**config.mk**
```make
export PLATFORM = ihp-sg13g2
export DESIGN_NAME = margin_topk_stream_flat
export DESIGN_NICKNAME = d
export VERILOG_FILES = /design/src/rtl/margin_topk_stream_if.sv /design/src/rtl/margin_topk_stream.sv /design/src/flat_wrapper.sv
export SDC_FILE = /design/constraint.sdc
export NUM_CORES = 2
export LEC_CHECK = 0
export ABC_AREA = 0
export CORE_ASPECT_RATIO = 1.4
export CORE_MARGIN = 22
export CORE_UTILIZATION = 67
export CTS_CLUSTER_DIAMETER = 80
export DETAILED_ROUTE_END_ITERATION = 16
export DONT_BUFFER_PORTS = 1
export GPL_TIMING_DRIVEN = 1
export PLACE_DENSITY = 0.86
export SLEW_MARGIN = 40
export SYNTH_ARGS = -nofsm -noshare
export SYNTH_HDL_FRONTEND = slang
export SYNTH_SLANG_ARGS = --single-unit
```
**constraint.sdc**
```tcl
create_clock -name clk -period 16.65 [get_ports clk]
set_input_delay 2.4975 -clock clk [delete_from_list [all_inputs] [get_ports clk]]
set_output_delay 2.4975 -clock clk [all_outputs]
set_load 0.02 [all_outputs]
```
**src/rtl/margin_topk_stream_if.sv**
```systemverilog
// Score-vector stream bundle for margin_topk_stream: valid/ready handshake,
// packed class scores and end-of-run marker.
interface margin_topk_stream_if #(
  parameter int NUM_CLASSES = 4,
  parameter int SCORE_W     = 16
);
  logic                           in_valid;
  logic                           in_ready;
  logic                           in_last;
  logic [NUM_CLASSES*SCORE_W-1:0] in_scores;

  modport master (output in_valid, in_scores, in_last, input in_ready);
  modport slave  (input in_valid, in_scores, in_last, output in_ready);
endinterface

```
**src/rtl/margin_topk_stream.sv**
```systemverilog
// Streaming margin selector: keeps the K samples with the smallest top1-top2 key.
// Optional feature: `MARGIN_LC_MODE_EN enables the least-confidence key (top1) via mode_i.
module margin_topk_stream #(
  parameter int NUM_CLASSES = 4,
  parameter int SCORE_W     = 16,
  parameter int K           = 10,
  parameter int IDX_W       = 16,
  localparam int CW = $clog2(K + 1),
  localparam int AW = (K > 1) ? $clog2(K) : 1
) (
  input  logic                    clk,
  input  logic                    rst,
  input  logic                    start_i,
  input  logic                    mode_i,
  margin_topk_stream_if.slave     in_if,
  output logic                    busy_o,
  output logic                    done_o,
  output logic [CW-1:0]           count_o,
  input  logic [AW-1:0]           rd_addr_i,
  output logic [IDX_W-1:0]        rd_idx_o,
  output logic [SCORE_W-1:0]      rd_key_o
);

  typedef enum logic [1:0] {S_IDLE, S_RUN, S_DRAIN, S_DONE} state_e;

  state_e state_q, state_d;
  logic   drain_q, drain_d;
  logic   ready, clear, accept;

  logic                           s1_valid_q;
  logic [NUM_CLASSES*SCORE_W-1:0] s1_scores_q;
  logic [IDX_W-1:0]               s1_idx_q;
  logic                           s2_valid_q;
  logic [SCORE_W-1:0]             s2_key_q;
  logic [IDX_W-1:0]               s2_idx_q;
  logic [IDX_W-1:0]               sample_q;

  logic [SCORE_W-1:0] key_q [K];
  logic [IDX_W-1:0]   idx_q [K];
  logic [SCORE_W-1:0] key_d [K];
  logic [IDX_W-1:0]   idx_d [K];
  logic [CW-1:0]      count_q, count_d;
  logic               ins;

  logic [SCORE_W-1:0] top1, top2, sc, key_new;
  int unsigned        pos;

  assign accept         = in_if.in_valid && ready;
  assign in_if.in_ready = ready;

  // State register
  always_ff @(posedge clk or posedge rst) begin
    if (rst) begin
      state_q <= S_IDLE;
      drain_q <= 1'b0;
    end else begin
      state_q <= state_d;
      drain_q <= drain_d;
    end
  end

  // Next-state logic
  always_comb begin
    state_d = state_q;
    drain_d = drain_q;
    case (state_q)
      S_IDLE:  if (start_i) state_d = S_RUN;
      S_RUN: begin
        if (accept && in_if.in_last) begin
          state_d = S_DRAIN;
          drain_d = 1'b0;
        end
      end
      S_DRAIN: begin
        if (drain_q) state_d = S_DONE;
        else         drain_d = 1'b1;
      end
      S_DONE:  if (start_i) state_d = S_RUN;
      default: state_d = S_IDLE;
    endcase
  end

  // Outputs
  always_comb begin
    ready  = (state_q == S_RUN);
    busy_o = (state_q == S_RUN) || (state_q == S_DRAIN);
    done_o = (state_q == S_DONE);
    clear  = start_i && ((state_q == S_IDLE) || (state_q == S_DONE));
  end

`ifdef MARGIN_LC_MODE_EN
  logic mode_q;
  always_ff @(posedge clk or posedge rst) begin
    if (rst)        mode_q <= 1'b0;
    else if (clear) mode_q <= mode_i;
  end
`else
  logic mode_unused;
  assign mode_unused = mode_i;
`endif

  // Stage 1 works on registered scores; a later equal score is taken as top2
  always_comb begin
    top1 = '0;
    top2 = '0;
    sc   = '0;
    for (int unsigned c = 0; c < NUM_CLASSES; c++) begin
      sc = s1_scores_q[c*SCORE_W +: SCORE_W];
      if (sc > top1) begin
        top2 = top1;
        top1 = sc;
      end else if (sc > top2) begin
        top2 = sc;
      end
    end
`ifdef MARGIN_LC_MODE_EN
    key_new = mode_q ? top1 : (top1 - top2);
`else
    key_new = top1 - top2;
`endif
  end

  always_ff @(posedge clk or posedge rst) begin
    if (rst) begin
      s1_valid_q  <= 1'b0;
      s1_scores_q <= '0;
      s1_idx_q    <= '0;
      s2_valid_q  <= 1'b0;
      s2_key_q    <= '0;
      s2_idx_q    <= '0;
      sample_q    <= '0;
    end else if (clear) begin
      s1_valid_q <= 1'b0;
      s2_valid_q <= 1'b0;
      sample_q   <= '0;
    end else begin
      s1_valid_q <= accept;
      if (accept) begin
        s1_scores_q <= in_if.in_scores;
        s1_idx_q    <= sample_q;
        sample_q    <= sample_q + 1'b1;
      end
      s2_valid_q <= s1_valid_q;
      if (s1_valid_q) begin
        s2_key_q <= key_new;
        s2_idx_q <= s1_idx_q;
      end
    end
  end

  // Insertion: valid keys <= new key form a prefix, so pos splits keep/shift
  always_comb begin
    pos = 0;
    for (int unsigned i = 0; i < K; i++)
      if (i < 32'(count_q) && key_q[i] <= s2_key_q) pos = pos + 1;
    ins = s2_valid_q && (pos < K);
    for (int unsigned i = 0; i < K; i++) begin
      key_d[i] = key_q[i];
      idx_d[i] = idx_q[i];
      if (i == pos) begin
        key_d[i] = s2_key_q;
        idx_d[i] = s2_idx_q;
      end else if (i > pos) begin
        key_d[i] = key_q[i-1];
        idx_d[i] = idx_q[i-1];
      end
    end
    count_d = count_q;
    if (ins && count_q != CW'(K)) count_d = count_q + 1'b1;
  end

  always_ff @(posedge clk or posedge rst) begin
    if (rst) begin
      count_q <= '0;
      for (int unsigned i = 0; i < K; i++) begin
        key_q[i] <= '1;
        idx_q[i] <= '1;
      end
    end else if (clear) begin
      count_q <= '0;
      for (int unsigned i = 0; i < K; i++) begin
        key_q[i] <= '1;
        idx_q[i] <= '1;
      end
    end else if (ins) begin
      count_q <= count_d;
      for (int unsigned i = 0; i < K; i++) begin
        key_q[i] <= key_d[i];
        idx_q[i] <= idx_d[i];
      end
    end
  end

  assign count_o = count_q;

  always_comb begin
    rd_idx_o = '1;
    rd_key_o = '1;
    if (32'(rd_addr_i) < K) begin
      rd_idx_o = idx_q[rd_addr_i];
      rd_key_o = key_q[rd_addr_i];
    end
  end

endmodule

```
**src/flat_wrapper.sv**
```systemverilog
// flat-port wrapper written by rule: the top's interface ports become plain ports
module margin_topk_stream_flat 
#(
  parameter int NUM_CLASSES = 4,
  parameter int SCORE_W     = 16,
  parameter int K           = 10,
  parameter int IDX_W       = 16,
  localparam int CW = $clog2(K + 1),
  localparam int AW = (K > 1) ? $clog2(K) : 1
)
  (clk, rst, start_i, mode_i, busy_o, done_o, count_o, rd_addr_i, rd_idx_o, rd_key_o, in_if_in_valid, in_if_in_scores, in_if_in_last, in_if_in_ready);
  margin_topk_stream_if #(.NUM_CLASSES(NUM_CLASSES), .SCORE_W(SCORE_W)) in_if_i ();
  input  logic clk;
  input  logic rst;
  input  logic start_i;
  input  logic mode_i;
  output logic busy_o;
  output logic done_o;
  output logic [CW-1:0] count_o;
  input  logic [AW-1:0] rd_addr_i;
  output logic [IDX_W-1:0] rd_idx_o;
  output logic [SCORE_W-1:0] rd_key_o;
  input wire logic [$bits(in_if_i.in_valid)-1:0] in_if_in_valid;
  input wire logic [$bits(in_if_i.in_scores)-1:0] in_if_in_scores;
  input wire logic [$bits(in_if_i.in_last)-1:0] in_if_in_last;
  output wire logic [$bits(in_if_i.in_ready)-1:0] in_if_in_ready;
  assign in_if_i.in_valid = in_if_in_valid;
  assign in_if_i.in_scores = in_if_in_scores;
  assign in_if_i.in_last = in_if_in_last;
  assign in_if_in_ready = in_if_i.in_ready;
  margin_topk_stream #(.NUM_CLASSES(NUM_CLASSES), .SCORE_W(SCORE_W), .K(K), .IDX_W(IDX_W)) u_core (.clk(clk), .rst(rst), .start_i(start_i), .mode_i(mode_i), .in_if(in_if_i), .busy_o(busy_o), .done_o(done_o), .count_o(count_o), .rd_addr_i(rd_addr_i), .rd_idx_o(rd_idx_o), .rd_key_o(rd_key_o));
endmodule
```
* Word level (Yosys, flattened, before mapping)
Index checks and enable logic that the tools add are counted.
** Storage, ports and cells
- Register bits :: 457
- Word-level logic and storage cells :: 231
- Output and inout bits :: 39
- Bits of input ports :: 74
** Cells by class
- Equality and inequality tests :: 16
- Reductions and logical operators :: 49
- Magnitude comparators :: 39
- Add/subtract/negate cells :: 12
- Bitwise logic cells :: 2
- Mux-type cells :: 83
** Operators by type and width (count)
- $mux 16 :: 56
- $mux 160 :: 4
- $mux 32 :: 9
- $add 32x1->32 const B :: 8
- $le 16x16->1 :: 10
- $bmux 16 s4 :: 2
- $eq 3x32->1 const A :: 4
- $gt 3x32->1 const A :: 4
- $gt 16x16->1 :: 5
- $eq 2x32->1 const A :: 2
- $eq 4x32->1 const A :: 2
- $gt 2x32->1 const A :: 2
- $gt 4x32->1 const A :: 2
- $eq 1x32->1 const A :: 1
- $gt 1x32->1 const A :: 1
- $gt 16x1->1 const B :: 2
- $logic_not 32->1 :: 1
- $lt 32x4->1 const B :: 1
- $reduce_and 2->1 :: 14
- $reduce_bool 3->1 :: 9
- $add 16x1->16 const B :: 1
- $lt 3x4->1 const A :: 4
- $sub 16x16->16 :: 1
- $logic_and 1x1->1 :: 15
- 24 further kinds :: 41

* Logic depth before layout (Yosys ltp)
- Depth in word-level cells :: 27
- Depth in mapped cells :: 51

* Worst setup path before layout
Ideal clock, no wire load.
- Path type :: input to output
- Start point :: input port rd_addr_i[0]
- End point :: output port rd_idx_o[13]
- Stages on the path :: 7
- Path slack :: 10.492 ns
- Arrival :: 3.660 ns
- Path buffers :: 3
- Path through :: buf_1 > buf_1 > buf_1 > mux4_1 > a22oi_1 > nor2_1 > a21oi_1
** Between the ends
- Word-level cells in the longest chain between the ends :: 5
- Elaborated cells between the ends (all ways) :: 6
** RTL lines
- start: declaration :: RTL line flat_wrapper.sv:20 : input logic [AW-1:0] rd_addr_i;
- $not 4->5 (not written as such) :: RTL line margin_topk_stream.sv:200 : rd_idx_o = idx_q[rd_addr_i];
- $bmux 16 s4 :: RTL line margin_topk_stream.sv:200
- $mux 16 (not written as such) (2 in a row) :: RTL line margin_topk_stream.sv:200
- $mux 16 * :: RTL line margin_topk_stream.sv:199 : if (32'(rd_addr_i) < K) begin
- end: declaration :: RTL line flat_wrapper.sv:21 : output logic [IDX_W-1:0] rd_idx_o;
Mark *: on every way between the ends. The rest lies on a longest branch, timed or not. The select of a mux whose other input is x is not followed.

* Worst setup path in the final report
- Start point :: register u_core.s1_scores_q[30]
- End point :: register u_core.s2_key_q[14]
** Between the ends
- Word-level cells in the longest chain between the ends :: 10
- Elaborated cells between the ends (all ways) :: 16
** RTL lines
- start: declaration :: RTL line margin_topk_stream.sv:31 : logic [NUM_CLASSES*SCORE_W-1:0] s1_scores_q;
- start signal: assignment :: RTL line margin_topk_stream.sv:139 : s1_scores_q <= in_if.in_scores;
- $gt 16x1->1 :: RTL line margin_topk_stream.sv:112 : end else if (sc > top2) begin
- $mux 16 :: RTL line margin_topk_stream.sv:112
- $mux 16 :: RTL line margin_topk_stream.sv:109 : if (sc > top1) begin
- $gt 16x16->1 :: RTL line margin_topk_stream.sv:112
- $mux 16 :: RTL line margin_topk_stream.sv:112
- $mux 16 :: RTL line margin_topk_stream.sv:109
- $gt 16x16->1 :: RTL line margin_topk_stream.sv:112
- $mux 16 :: RTL line margin_topk_stream.sv:112
- $mux 16 :: RTL line margin_topk_stream.sv:109
- $sub 16x16->16 * :: RTL line margin_topk_stream.sv:119 : key_new = top1 - top2;
- end signal: assignment :: RTL line margin_topk_stream.sv:145 : s2_key_q <= key_new;
- end: declaration :: RTL line margin_topk_stream.sv:34 : logic [SCORE_W-1:0] s2_key_q;
Mark *: on every way between the ends. The rest lies on a longest branch, timed or not.
A chain may end at the register's enable or synchronous reset.

==> flow_summary.toml <==
[synth]
ys_types = 41
yosys.area_share.simple_pct = 21.42
synth.most_common_cell = "nor2_1"
yosysWarnings = 1
ys_seq_elements = 457
synth_comb_area_leader = "simple AND/OR/NAND/NOR gates"
synthCells = 4460
avgSynthCellArea_um2 = 13.94
synth.area.top_cells = "dfrbpq_1 (36%), nor2_1 (7.6%), buf_1 (6.3%)"
synth.mux.area_fraction_pct = 8.980
synth_xor_area_share_pct = 4.718
synthFlopType = "dfrbpq_1"
synth_top_cells_by_count = "nor2_1 (649), buf_1 (539), dfrbpq_1 (457)"
syn_area_um2 = 62160
synth_top_area_share_pct = 36.02
synth-compound-area-share_pct = 18.64
synth_seq_area_share_pct = 36.02
yosysTopAreaCell = "dfrbpq_1"
syn_nets = 4534

[global_routing]
grt_util_all_layers_pct = 14.48
antenna_found_initial = 1
grt_max_degree = 128
grt_pass1_vias = 28890
gr-total-overflow = 0
grt_pass1_wl_um = 209700

[sta]
timing.final.crit_share_pct = 46.31
slew_headroom_pct = 67.97
grt_setup_unrepaired = "false"
max_freq_ghz = 0.1297
max_slew.worst_pin.slew_ps = 803.0
finClkSkew_ps = 23.52
timing.setup.tns_ps = 0
setup_viol = 0
slew_viol_final = 0
layout_min_cycle_time_ps = 7711
hold_violations = 0
drv_fanout = 1

[cells_and_area]
multi_input_area_um2 = 33420
antenna_cells = 0
num-fill-cells = 4320
layout.nets = 4477
drive_gt1_share_pct = 2.540
area_growth_pct = 3.106
seq_area_um2 = 22390

[setup_path]
crit_path_start_kind = "flop"
arrival_ps = 7890
worstPathRequired_ps = 16830
end_kind = "flop"
slowest_delay_ps = 400
cp_slowest_cell = "a221oi_1"
critical_path.most_common_cell = "buf_1"
crit_fanout = 8
path_class = "reg -> reg"

[routing]
wl_per_cell_um = 31.28
drt_wl_total_um = 137900
ant_nets = 0
via_count = 32710
drc_errors = 0
vias_per_cell = 7.417
drt_first_pass_iters = 5
drt_iter0_markers = 3495

[floorplanning]
dieWidth_um = 301.4
fp-row-count = 95
dieArea_um2 = 121900
io_pins = 113
start_util_pct = 67.28
core_um2 = 92390
taps = 0
die_y_um = 404.4

[placed_design]
gp_congestion = 0.5294
numPortBuffers = 0
hpwl_um = 104300

[clocking]
clk_path_buf_depth = 3
cts_setup_buffers = 0
cts_resized = 0
insertion_delay_ps = 330
htreeDepth = 4
clk_pin_slew_ps = 20
cts_tree = "built"
cts_buffers = 75
clock_sinks = 457
root_buffer = "buf_16"
hold_buffers = 0

[run_status]
violations = "max-fanout violations"
outcome = "finished with violations"

[job]
cap_violations = 0

[hold_path]
hold_class = "reg -> reg"
[stage by stage]
step / util [%] / worst slack (ps) / hold WS (ps) / area, um^2 / instances
finish: 69.37 / 8939 / 285.3 / 64090 / 4410
global route: 69.37 / 8322 / 294.5 / 64090 / 4410
CTS: 69.37 / 9044 / 286.4 / 64090 / 4410
detailed placement: 65.33 / 9090 / 275.0 / 60360 / 4326
global placement: 65.33 / 9214 / 269.9 / 60360 / 4326
floorplan: - / 6265 / 262.4 / 62160 / 4460
[area by class of cell]
cell class | instances | area share [%]
Multi-Input combinational cell | 3198 | 52.14
Sequential cell | 457 | 34.93
Clock buffer | 82 | 5.804
Timing Repair Buffer | 491 | 5.560
Inverter | 180 | 1.543
Clock inverter | 2 | 0.01699
[cell families after synthesis]
group	Yosys count
xor+xnor	202
simple gates	1628
flops	457
compound gates	1132
buf+inv	805
mux	236
[flip-flops by register name, summed over array words and instances (netlist names), 2 cells and up]
signal,flops
u_core.idx_q,160
u_core.count_o,4
u_core.s2_idx_q,16
u_core.sample_q,16
u_core.state_q,2
u_core.s1_scores_q,64
u_core.key_q,160
u_core.s2_key_q,16
u_core.s1_idx_q,16
[per-layer routing]
layer   global-route usage, %  routed length, um  up-vias
Metal1                      -                  -    15490
Metal2                  40.80              69790    14840
Metal3                  17.88              49070     2341
Metal4                  1.672              18760       44
Metal5                      0                319        -
[critical path, delay by kind of cell (launching register included)]
| kind | cells | cell delay, ps |
|---|---|---|
| AO/OA/AOI/OAI | 15 | 2490 |
| buffers and inverters | 13 | 2550 |
| flip-flops | 1 | 200 |
| XOR/XNOR | 1 | 100 |
| AND/OR/NAND/NOR | 17 | 2020 |
| multiplexers | 1 | 220 |
[worst paths after layout]
check                           slack [ps]                     end              startpoint  cells after the start
worst min register to register         290          u_core.drain_q          u_core.drain_q                      2
min in group asynchronous             2690  u_core.s1_scores_q[50]                     rst                      2
worst min-delay path                   290          u_core.drain_q          u_core.drain_q                      2
worst max-delay path                  8940     u_core.s2_key_q[14]  u_core.s1_scores_q[30]                     47
max in group asynchronous            12520       u_core.key_q[105]                     rst                      8
worst max register to register        8940     u_core.s2_key_q[14]  u_core.s1_scores_q[30]                     47
[cell usage in the layout, fill, tap and decap left out, types with 82 or more instances in the layout]
master      n
a21oi_1   430
nor2_1    649
a221oi_1  134
o21ai_1   371
inv_1     179
dfrbpq_1  457
buf_1     491
a21o_1    104
xnor2_1   117
mux2_1    170
nor3_1    212
buf_16     82
xor2_1     85
nand2_1   373
Power is not shown: default switching activity piles up to over one toggle a cycle in this logic, so the estimate is an artifact.
